**src/rtl/snn_pkg.sv**
```systemverilog
// Shared constants and state encoding for the SNN image loader and the core's pixel counter.
package snn_pkg;

    localparam int NUM_PIX   = 784;
    localparam int NUM_BYTES = 98;
    localparam int ADDR_W    = 10;
    localparam int BCNT_W    = 7;

    typedef enum logic [1:0] {
        LOAD,
        KICK,
        BUSY
    } loader_state_t;

endpackage

```
**src/rtl/snn_img_buf.sv**
```systemverilog
// 98x8 image buffer: synchronous byte write, registered single-pixel read (LSB-first unpacking).
module snn_img_buf
    import snn_pkg::*;
#(
    parameter int DEPTH = NUM_BYTES,
    parameter int PIX   = NUM_PIX
)(
    input  logic              clk,
    input  logic              rst_n,
    input  logic              we,
    input  logic [BCNT_W-1:0] waddr,
    input  logic [7:0]        wdata,
    input  logic [ADDR_W-1:0] raddr,
    output logic              q
);

    localparam logic [ADDR_W-1:0] PIX_LIM = ADDR_W'(PIX);

    logic [7:0] mem [DEPTH];
    logic       q_p1;

    always_ff @(posedge clk) begin
        if (we) begin
            mem[waddr] <= wdata;
        end
    end

    // Read stage: one-cycle latency to line up with the hidden-weight ROM
    always_ff @(posedge clk or negedge rst_n) begin
        if (!rst_n) begin
            q_p1 <= 1'b0;
        end else if (raddr < PIX_LIM) begin
            q_p1 <= mem[raddr[ADDR_W-1:3]][raddr[2:0]];
        end else begin
            q_p1 <= 1'b0;
        end
    end

    assign q = q_p1;

endmodule

```
**src/rtl/snn_image_loader.sv**
```systemverilog
// Loads a 98-byte binary image from the UART, kicks the SNN core and serves pixels to it.
// Optional idle-gap frame abort enabled by defining SNN_LOADER_TIMEOUT_EN.
module snn_image_loader
    import snn_pkg::*;
#(
    parameter int NUM_BYTES   = snn_pkg::NUM_BYTES,
    parameter int NUM_PIX     = snn_pkg::NUM_PIX,
    parameter int TIMEOUT_CYC = 2500000
)(
    input  logic              clk,
    input  logic              rst_n,
    input  logic [7:0]        rx_data,
    input  logic              rx_rdy,
    output logic              clr_rx_rdy,
    input  logic [ADDR_W-1:0] addr_input_unit,
    output logic              q_input,
    output logic              start,
    input  logic              done,
    output logic              busy,
    output logic              frame_abort
);

    loader_state_t     state, state_nxt;
    logic [BCNT_W-1:0] byte_cnt;
    logic              guard;
    logic              accept;
    logic              last_byte;
    logic              timeout_hit;

    // guard masks the stale rx_rdy seen while the UART processes our clear
    assign accept    = (state == LOAD) && rx_rdy && !guard;
    assign last_byte = (byte_cnt == BCNT_W'(NUM_BYTES - 1));

    always_ff @(posedge clk or negedge rst_n) begin
        if (!rst_n) begin
            state <= LOAD;
        end else begin
            state <= state_nxt;
        end
    end

    always_comb begin
        state_nxt = state;
        case (state)
            LOAD:    if (accept && last_byte) state_nxt = KICK;
            KICK:    state_nxt = BUSY;
            BUSY:    if (done) state_nxt = LOAD;
            default: state_nxt = LOAD;
        endcase
    end

    always_comb begin
        clr_rx_rdy = 1'b0;
        start      = 1'b0;
        busy       = 1'b0;
        case (state)
            LOAD: clr_rx_rdy = accept;
            KICK: begin
                start = 1'b1;
                busy  = 1'b1;
            end
            BUSY:    busy = 1'b1;
            default: ;
        endcase
    end

    always_ff @(posedge clk or negedge rst_n) begin
        if (!rst_n) begin
            byte_cnt <= '0;
            guard    <= 1'b0;
        end else begin
            guard <= accept;
            if (accept) begin
                byte_cnt <= last_byte ? '0 : byte_cnt + 1'b1;
            end else if (timeout_hit) begin
                byte_cnt <= '0;
            end
        end
    end

`ifdef SNN_LOADER_TIMEOUT_EN
    localparam int IDLE_W = 22;

    logic [IDLE_W-1:0] idle_cnt;
    logic              idle_run;

    // Only a partially received frame can time out
    assign idle_run    = (state == LOAD) && (byte_cnt != '0);
    assign timeout_hit = idle_run && !accept && (idle_cnt == IDLE_W'(TIMEOUT_CYC - 1));

    always_ff @(posedge clk or negedge rst_n) begin
        if (!rst_n) begin
            idle_cnt <= '0;
        end else if (!idle_run || accept || timeout_hit) begin
            idle_cnt <= '0;
        end else begin
            idle_cnt <= idle_cnt + 1'b1;
        end
    end

    assign frame_abort = timeout_hit;
`else
    logic unused_timeout;

    assign timeout_hit    = 1'b0;
    assign frame_abort    = 1'b0;
    assign unused_timeout = (TIMEOUT_CYC == 0);
`endif

    snn_img_buf #(
        .DEPTH (NUM_BYTES),
        .PIX   (NUM_PIX)
    ) u_buf (
        .clk   (clk),
        .rst_n (rst_n),
        .we    (accept),
        .waddr (byte_cnt),
        .wdata (rx_data),
        .raddr (addr_input_unit),
        .q     (q_input)
    );

endmodule

```
**config.mk**
```make
export PLATFORM = ihp-sg13g2
export DESIGN_NAME = snn_image_loader
export DESIGN_NICKNAME = d
export VERILOG_FILES = /design/src/rtl/snn_pkg.sv /design/src/rtl/snn_img_buf.sv /design/src/rtl/snn_image_loader.sv
export SDC_FILE = /design/constraint.sdc
export NUM_CORES = 1
export LEC_CHECK = 0
export ABC_AREA = 1
export BUFFER_PORTS_ARGS = -buffer_cell sg13g2_buf_2
export CAP_MARGIN = 0
export CELL_PAD_IN_SITES_DETAIL_PLACEMENT = 1
export CELL_PAD_IN_SITES_GLOBAL_PLACEMENT = 1
export CORE_MARGIN = 20
export CORE_UTILIZATION = 45
export CTS_BUF_LIST = sg13g2_buf_4 sg13g2_buf_8
export CTS_CLUSTER_SIZE = 7
export DETAILED_ROUTE_END_ITERATION = 8
export PLACE_DENSITY = 0.76
export SYNTH_ARGS = -nofsm -noshare
export SYNTH_HDL_FRONTEND = slang
export SYNTH_SLANG_ARGS = --single-unit
export TNS_END_PERCENT = 30
```
**constraint.sdc**
```tcl
create_clock -name clk -period 1.3 [get_ports clk]
set_clock_uncertainty 0.15 [all_clocks]
set_input_delay 0.065 -clock clk [delete_from_list [all_inputs] [get_ports clk]]
set_output_delay 0.065 -clock clk [all_outputs]
set_load 0.02 [all_outputs]
```
==> results of run 1 <==
==> stage by stage <==
step / hold slack, ps / power (uW) / cells / utilization
global placement: 70.5 / 50000 / 6543 / 0.541
floorplan: -3.62 / 46000 / 5443 / -
finish: -281 / 68400 / 6826 / 0.584
detailed placement: 62.2 / 50500 / 6545 / 0.541
global route: -358 / 70700 / 6826 / 0.584
CTS: -355 / 67900 / 6791 / 0.578
==> worst min-delay path by stage <==
stage,to,slack (ps),cells after the start
after global routing,guard,-360,4
after floorplan,state[1],-4,1
after global placement,state[1],70,2
after detailed placement,state[1],60,2
after CTS,guard,-360,4
final,guard,-280,4
==> layer usage <==
metal	routed length, um	global-route usage
Metal4	7730	0.00415
Metal5	82	0
Metal3	85300	0.197
Metal2	107000	0.307
==> flip-flops by register name (all words and copies together) (netlist names) <==
register   cells
u_buf.q        1
byte_cnt       7
u_buf.mem    784
state          2
guard          1
==> synthesized netlist by cell type (7+ instances only) <==
| master | count |
|---|---|
| a21oi_1 | 207 |
| nand3_1 | 421 |
| nand2_1 | 1076 |
| buf_1 | 92 |
| nand3b_1 | 43 |
| nor3_2 | 7 |
| buf_16 | 16 |
| nor2_1 | 102 |
| buf_8 | 138 |
| a22oi_1 | 11 |
| nand2_2 | 50 |
| nand2b_1 | 241 |
| dfrbpq_1 | 795 |
| buf_4 | 158 |
| inv_1 | 218 |
| buf_2 | 69 |
| nor3_1 | 19 |
| o21ai_1 | 959 |
| mux2_1 | 7 |
==> worst min-delay path: stages <==
cell and delay (ps):
buf_2 70, inv_4 20, nor4_2 40, buf_8 90
==> power groups by stage <==
stage | Sequential (uW) | Clock (uW) | Combinational (uW)
finish | 40800 | 17200 | 10400
global route | 41100 | 18200 | 11500
CTS | 40700 | 17200 | 9970
detailed placement | 41000 | 0 | 9510
global placement | 40900 | 0 | 9030
floorplan | 40500 | 0 | 5510
==> repair_timing <==
| action | CTS | global route |
|---|---|---|
| setup endpoints to repair | 794 | 795 |
| setup buffers | 53 | 35 |
| pin swaps | 23 | 33 |
| resized for setup | 178 | 109 |
| endpoints found under the hold margin | 303 | 2 |
==> layout make-up <==
class / count / share of cell area
clock buffers: 178 / 0.0436
inverters: 224 / 0.0132
multi-input cells: 3160 / 0.284
flip-flops and latches: 795 / 0.405
tie cells: 785 / 0.0592
repair buffers: 1684 / 0.195
==> logic make-up after synthesis <==
kind of cell / Yosys count / share of synthesized area
muxes: 7 / 0.00170
buffers and inverters: 703 / 0.119
and+or+nand+nor: 1971 / 0.215
DFF: 795 / 0.521
other: 2 / 0.000194
xor gates and xnor gates: 2 / 0.000388
AOI/OAI and AO/OA: 1180 / 0.143
==> impl_metrics.yaml, run 1 <==
timing:
  setup_tns_ps: -276310
  fmax_ghz: 0.539
  drv_fanout: 1
  layout_min_cycle_time_ps: 1860
  setup_viol_count_final: 794
  whs_ps: -281
  setup_slack_ps: -556
  fin_crit_sh: 1.43
  worstMarginPinSlew_ps: 307
  finalHoldViolCount: 2
  relSlewSlack: 0.878
  slew_viol_final: 0
  rsz0062_at_grt: "true"
worst_setup_path:
  critPathCapture: "byte_cnt[1]"
  start_kind: "flip-flop"
  r2r_end: "byte_cnt[1]"
  critPathKind: "flip-flop to flip-flop"
  crit_buf_inv: 12
  cp.depth: 16
  end_kind: "flip-flop"
  crit_fanout: 4
  ff2ff_path_depth: 16
  arrival_ps: 2040
  path_common_cell: "buf_1"
  startpoint: "state[0]"
  critPathTopFamily: "buffers and inverters"
  cpPeakStageDelay_ps: 210
  reg2reg_slack_ps: -560
  r2r_start: "state[0]"
  worst_path_max_delay_cell: "dfrbpq_2"
  cp.required_ps: 1490
  path_cells: "nor4_2 > buf_8 > inv_4 > nor2_2 > buf_1 > buf_1 > buf_1 > buf_1 > buf_1 > buf_1 > buf_1 > buf_1 > buf_1 > buf_1 > nor2_1 > nor3_2"
finish:
  post-route-cell-area_mm2: 0.0963
  layout-drive-gt1-share: 0.152
  antenna_cells: 0
  seqCellArea_mm2: 0.0390
  final_common_cell: "buf_1"
  syn2layout_area_growth_pct: 28.7
  final_cell_mix: "992 x buf_1, 973 x nand2_1, 959 x o21ai_1"
  nNetsFinal: 6835
  fill_cells: 11400
  multi_input_area_mm2: 0.0274
yosys:
  ys_warn_count: 1
  ys_ff_latch: 795
  yosysSeqAreaShare: 0.521
  synth_top_area_share: 0.521
  synth.area.top_cells: "dfrbpq_1 52%, o21ai_1 12%, nand2_1 10%"
  avgSynthCellArea_um2: 16.1
  yosysUniqueCellTypes: 33
  synth_area_mm2: 0.0748
  ys.flop_type: "dfrbpq_1"
  synthCells: 4660
  yosysTopAreaCell: "dfrbpq_1"
clock_network:
  h-tree-depth: 5
  clk_pin_slew_worst_paths_ps: 50
  clockRootBuffer: "buf_8"
  tritoncts: "done"
  cts.path.max_buffers: 4
  clk_latency_ps: 460
  cts_made_buffers: 163
  tritoncts_num_sinks: 795
  postCtsHoldBufs: 17
die:
  row_count: 107
  die_w_um: 448
  taps: 0
  core-area_mm2: 0.165
  pin_count: 27
  die-area_mm2: 0.200
  die_h_um: 448
  initial_core_util: 0.454
place:
  gp_congestion: 0.474
  dp_hpwl_um: 145000
  place_ws_ps: -946
  io_buffers: 25
  placed_area_mm2: 0.0893
drt:
  vias: 38700
  antenna_left: 0
  drcViolationCount: 0
  wirelength_um: 200000
  wl_per_cell_um: 29.3
  drt_first_iter_violations: 2098
  drt_first_pass_iters: 4
  viasPerCell: 5.67
global_route:
  antenna_found_initial: 0
  grt.total_usage: 0.124
  grt_pass1_wl_um: 296000
  grt.overflow.total: 0
  grt_max_degree: 17
  first_global_vias: 39700
power_and_ir_drop:
  vdd_drop_max_mv: 38.1
  p_int_uw: 54000
  switchingPower_uw: 14400
  power_frac_clock: 0.252
  p_seq_frac: 0.596
  comb_power_share: 0.152
  swShare: 0.211
  p_per_area_mw_per_mm2: 711
  power_leakage_uw: 4.11
status:
  failed_checks: "negative hold slack, max-fanout violations, negative setup slack"
  outcome: "finished with violations"
run:
  max-cap-violations: 0
hold_path:
  holdCritPathClass: "input port to flip-flop"
  hold_start: "rx_rdy"
(Power assumes the default switching activity.)
==> run 2, diff against run 1 <==
--- a/constraint.sdc
+++ b/constraint.sdc
@@ -4,2 +4,2 @@
 set_output_delay 0.065 -clock clk [all_outputs]
-set_load 0.02 [all_outputs]
+set_load 0.05 [all_outputs]
==> run 2 against run 1 <==
The flow still finishes with violations (negative hold slack, max-fanout violations, negative setup slack). Sequential share of layout area hardly changed. Register-to-register slack better by 40 ps. Final cell count is 1.0% lower. Routed wire length is 1.5% higher. Via count is 0.21% lower. Cell area is 0.11% higher. Maximum frequency is 2.1% higher. Clock power hardly changed. Total power is 0.48% higher. First-iteration DRC count is 6.5% higher. Utilization is 0.063 points higher. Global-route usage hardly changed. Largest power group unchanged.
==> impl_metrics.yaml, run 2 (synthesized netlist as in run 1, its figures left out) <==
status:
  outcome: "finished with violations"
  failed_checks: "negative hold slack, max-fanout violations, negative setup slack"
worst_setup_path:
  critPathKind: "flip-flop to flip-flop"
  start_kind: "flip-flop"
  arrival_ps: 1990
  end_kind: "flip-flop"
  crit_fanout: 7
  cp.required_ps: 1480
timing:
  slew_viol_final: 0
  layout_min_cycle_time_ps: 1820
  fin_crit_sh: 1.40
  setup_slack_ps: -519
  fmax_ghz: 0.550
  relSlewSlack: 0.879
  worstMarginPinSlew_ps: 303
  rsz0062_at_grt: "true"
  setup_viol_count_final: 793
  setup_tns_ps: -270370
  finalHoldViolCount: 2
  drv_fanout: 1
  whs_ps: -291
global_route:
  grt_max_degree: 17
  first_global_vias: 39200
  use_metal4: 0.00308
  grt.total_usage: 0.124
  antenna_found_initial: 0
  gr-usage-metal3: 0.198
  grtUsagemetal2: 0.306
  grt.overflow.total: 0
  grt_busiest_layer: "Metal2"
  grt_pass1_wl_um: 293000
finish:
  largest_register_ffs: 784
  nNetsFinal: 6766
  antenna_cells: 0
  fill_cells: 11300
  syn2layout_area_growth_pct: 28.8
  final_util: 0.585
  layout-drive-gt1-share: 0.159
  final_cell_mix: "959 x o21ai_1, 932 x nand2_1, 922 x buf_1"
  final_common_cell: "o21ai_1"
  top_register: "u_buf.mem"
  top_regs: "u_buf.mem x784, byte_cnt x7, state x2"
power_and_ir_drop:
  switchingPower_uw: 14600
  power_frac_clock: 0.252
  p_total_uw: 68800
  vdd_drop_max_mv: 20.8
  power_leakage_uw: 4.15
  p_int_uw: 54200
  swShare: 0.212
  comb_power_share: 0.156
  p_per_area_mw_per_mm2: 714
  p_seq_frac: 0.592
clock_network:
  cts_made_buffers: 163
  tritoncts: "done"
  h-tree-depth: 5
  clk_pin_slew_worst_paths_ps: 30
  postCtsHoldBufs: 18
  cts.path.max_buffers: 4
  tritoncts_num_sinks: 795
  clockRootBuffer: "buf_8"
  clk_latency_ps: 470
die:
  die_h_um: 448
  row_count: 107
  core-area_mm2: 0.165
  pin_count: 27
  initial_core_util: 0.454
  die-area_mm2: 0.200
  die_w_um: 448
  taps: 0
drt:
  viasPerCell: 5.72
  drt_first_iter_violations: 2234
  wl_per_cell_um: 30.0
  vias: 38600
  antenna_left: 0
  drt_first_pass_iters: 6
  wirelength_um: 203000
  drcViolationCount: 0
place:
  io_buffers: 25
  gp_congestion: 0.480
  dp_hpwl_um: 147000
run:
  max-cap-violations: 0
hold_path:
  holdCritPathClass: "input port to flip-flop"
run 2: cell count changes in the layout (fill, tap and decap cells not counted), moves of 2 or more:
cell	change
buf_16	+7
nand2_2	+41
buf_1	-70
nand2_1	-41
buf_4	-9
a21oi_1	+3
buf_8	+19
a21oi_2	-3
nor2_2	+2
nor2_1	-2
buf_2	-17
inv_8	-2
run 2: per-layer routing:
layer | part of all wire | wire [um]
Metal2 | 0.53 | 107000
Metal3 | 0.43 | 87300
Metal4 | 0.039 | 7900
Metal5 | 0.00051 | 104
run 2: final cells by class:
type                       instances  area [um2]  area share
tie                              785        5700      0.0591
clock buffer                     178        4200      0.0436
inverter                         224        1260      0.0130
timing repair buffer            1615       18800       0.195
multi-input combinational       3160       27500       0.285
sequential                       795       39000       0.404
run 2: path summary, 6_finish.rpt:
path	startpoint	endpoint	slack, ps	depth (start not counted)
setup reg to reg	state[0]	u_buf.mem[51][7]	-520	13
max in group asynchronous	rst_n	guard	500	3
hold / removal	rx_rdy	guard	-290	4
min in group asynchronous	rst_n	byte_cnt[0]	230	3
setup / recovery	state[0]	u_buf.mem[51][7]	-520	13
hold reg to reg	u_buf.mem[26][0]	u_buf.mem[26][0]	140	2
run 2: power groups by stage:
| stage | sequential (uW) | combinational, uW | clock (uW) |
|---|---|---|---|
| after floorplan | 40500 | 5640 | 0 |
| after global placement | 40800 | 9240 | 0 |
| after detailed placement | 41000 | 9690 | 0 |
| after global routing | 41000 | 11700 | 18300 |
| final | 40700 | 10700 | 17300 |
| after CTS | 40700 | 10200 | 17200 |
run 2: critical path, stage by stage, from the launching register on:
cell and delay (ps):
dfrbpq_1 180, nor4_2 200, buf_8 140, inv_4 30, nor2_2 100, inv_2 60, buf_1 90, nor3_2 100
buf_8 120, buf_16 90, buf_16 70, nand2_2 120, buf_8 130, o21ai_1 100
run 2: metrics by stage:
stage | hold slack [ps] | cells | cell area, um2 | setup WS (ps)
2_1_floorplan | -3.62 | 5443 | 81600 | -487
4_1_cts | -373 | 6738 | 95300 | -417
6_report | -291 | 6757 | 96400 | -519
3_5_place_dp | 63.3 | 6508 | 89300 | -1080
5_1_grt | -405 | 6757 | 96400 | -611
3_3_place_gp | 73.8 | 6505 | 89300 | -758
run 2: timing repair:
item,CTS,global route
setup endpoints to repair,794,794
gates resized for setup,151,131
setup buffers,36,21
endpoints found under the hold margin,254,3
pin swaps,9,33
==> run 3, diff against run 2 <==
Settings changed: BUFFER_PORTS_ARGS -buffer_cell sg13g2_buf_2 to unset, DONT_BUFFER_PORTS set to 1, GPL_TIMING_DRIVEN set to 0.
==> run 3 against run 2 <==
The flow still finishes with violations (negative hold slack, max-fanout violations, negative setup slack). First-iteration DRC count is 140% higher. Largest power group unchanged. Setup slack got worse by 850 ps. Combinational power up 8%. Critical path depth grew 1. Sequential share of layout area down 0.89 points. Clock-buffer cell count down 1. Clock power about the same. Maximum frequency is 32% lower. Final cell count fell by 8.5%. Highest routed layer unchanged. Critical endpoint is now u_buf.mem[88][0]. Register-to-register slack lost 850 ps. Cell area is 2.2% higher. Via count up 11%.
==> impl_metrics.yaml, run 3 (synthesized netlist as in run 1, its figures left out) <==
clock_network:
  h-tree-depth: 5
  tritoncts_num_sinks: 795
  cts.path.max_buffers: 4
  clk_pin_slew_worst_paths_ps: 40
  cts_made_buffers: 163
  clockRootBuffer: "buf_8"
  tritoncts: "done"
  clk_latency_ps: 480
place:
  gp_congestion: 0.552
  dp_hpwl_um: 248000
  place_ws_ps: -3760
  io_buffers: 0
power_and_ir_drop:
  power_frac_clock: 0.251
  swShare: 0.233
  vdd_drop_max_mv: 26.7
  p_total_uw: 70100
  power_leakage_uw: 4.32
  p_per_area_mw_per_mm2: 712
  p_int_uw: 53800
  switchingPower_uw: 16400
  p_seq_frac: 0.584
  comb_power_share: 0.165
global_route:
  antenna_found_initial: 4
  grt_max_degree: 17
  grt.total_usage: 0.206
  grt.overflow.total: 0
  first_global_vias: 39100
  grt_pass1_wl_um: 424000
timing:
  drv_fanout: 2
  relSlewSlack: 0.613
  finalHoldViolCount: 3
  setup_viol_count_final: 797
  layout_min_cycle_time_ps: 2670
  whs_ps: -296
  rsz0062_at_grt: "true"
  setup_slack_ps: -1370
  fmax_ghz: 0.375
  fin_crit_sh: 2.05
  setup_tns_ps: -900000
  slew_viol_final: 0
  worstMarginPinSlew_ps: 970
finish:
  fill_cells: 10500
  layout-drive-gt1-share: 0.178
  nNetsFinal: 6184
  final_cell_mix: "978 x nand2_1, 959 x o21ai_1, 794 x dfrbpq_1"
  final_util: 0.598
  top_register: "u_buf.mem"
  top_regs: "u_buf.mem x784, byte_cnt x7, state x2"
  largest_register_ffs: 784
  final_common_cell: "nand2_1"
  syn2layout_area_growth_pct: 31.7
worst_setup_path:
  reg2reg_slack_ps: -1370
  start_kind: "flip-flop"
  arrival_ps: 2840
  ff2ff_path_depth: 14
  critPathKind: "flip-flop to flip-flop"
  critPathCapture: "u_buf.mem[88][0]"
  crit_fanout: 7
  r2r_start: "state[0]"
  end_kind: "flip-flop"
  startpoint: "state[0]"
  cp.required_ps: 1470
  r2r_end: "u_buf.mem[88][0]"
hold_path:
  hold_depth: 2
  holdCritPathClass: "input port to flip-flop"
die:
  pin_count: 27
  die_w_um: 448
  die_h_um: 448
  row_count: 107
  initial_core_util: 0.454
  taps: 0
  core-area_mm2: 0.165
  die-area_mm2: 0.200
drt:
  wirelength_um: 336000
  drt_first_pass_iters: 5
  vias: 42800
  drt_first_iter_violations: 5302
  antenna_left: 0
  wl_per_cell_um: 54.4
  drcViolationCount: 0
  routedLengthmetal2_um: 134000
  wl_metal4_um: 47900
  wl_metal3_um: 143000
  viasPerCell: 6.93
status:
  outcome: "finished with violations"
  failed_checks: "negative hold slack, max-fanout violations, negative setup slack"
run:
  max-cap-violations: 0
[run 3: per-layer routing]
layer | part of all wire | global-route usage | up-vias
Metal1 | - | - | 18200
Metal2 | 0.40 | 0.429 | 20800
Metal3 | 0.43 | 0.330 | 3352
Metal4 | 0.14 | 0.0610 | 429
Metal5 | 0.032 | 0.0166 | -
[run 3: worst max-delay path, stage by stage, from the launching register on]
cell	delay (ps)
dfrbpq_2	190
nor4_2	780
nand2_2	160
buf_4	120
buf_8	80
nor3_2	160
buf_8	130
buf_16	70
buf_16	90
buf_8	90
nand2_2	60
buf_8	90
buf_1	150
nand2_1	80
o21ai_1	80
[run 3: how the worst min path moves through the flow]
stage               startpoint       end
floorplan                 done  state[1]
global placement          done  state[1]
detailed placement        done  state[1]
CTS                     rx_rdy     guard
global route            rx_rdy     guard
finish                  rx_rdy     guard
[run 3: what timing repair did]
item,4_1_cts,5_1_grt
setup endpoints to repair,797,797
hold endpoints to repair,117,11
gates resized for setup,559,499
setup buffers,117,66
pin swaps,29,84
hold buffers,16,5
[run 3: cell type report]
| class | count | area, um2 | area share |
|---|---|---|---|
| Sequential cell | 795 | 38900 | 0.395 |
| Multi-Input combinational cell | 3160 | 27400 | 0.278 |
| Timing Repair Buffer | 555 | 10600 | 0.108 |
| Buffer | 478 | 10400 | 0.106 |
| Tie cell | 785 | 5700 | 0.0578 |
| Clock buffer | 177 | 4170 | 0.0424 |
| Inverter | 224 | 1260 | 0.0128 |
| Antenna cell | 4 | 21.8 | 0.000221 |
| Clock inverter | 2 | 12.7 | 0.000129 |
[run 3: through the flow]
stage | instances | area, um2
finish | 6180 | 98500
global placement | 5443 | 81600
global route | 6177 | 98500
floorplan | 5443 | 81600
detailed placement | 5794 | 84100
CTS | 6105 | 93700
[run 3: power by group through the flow]
stage	combinational, uW	clock [uW]	sequential (uW)
after floorplan	5640	0	40500
after global placement	8360	0	41000
after detailed placement	9190	0	41200
after CTS	10100	17100	40800
after global routing	12000	18100	41200
final	11600	17600	41000
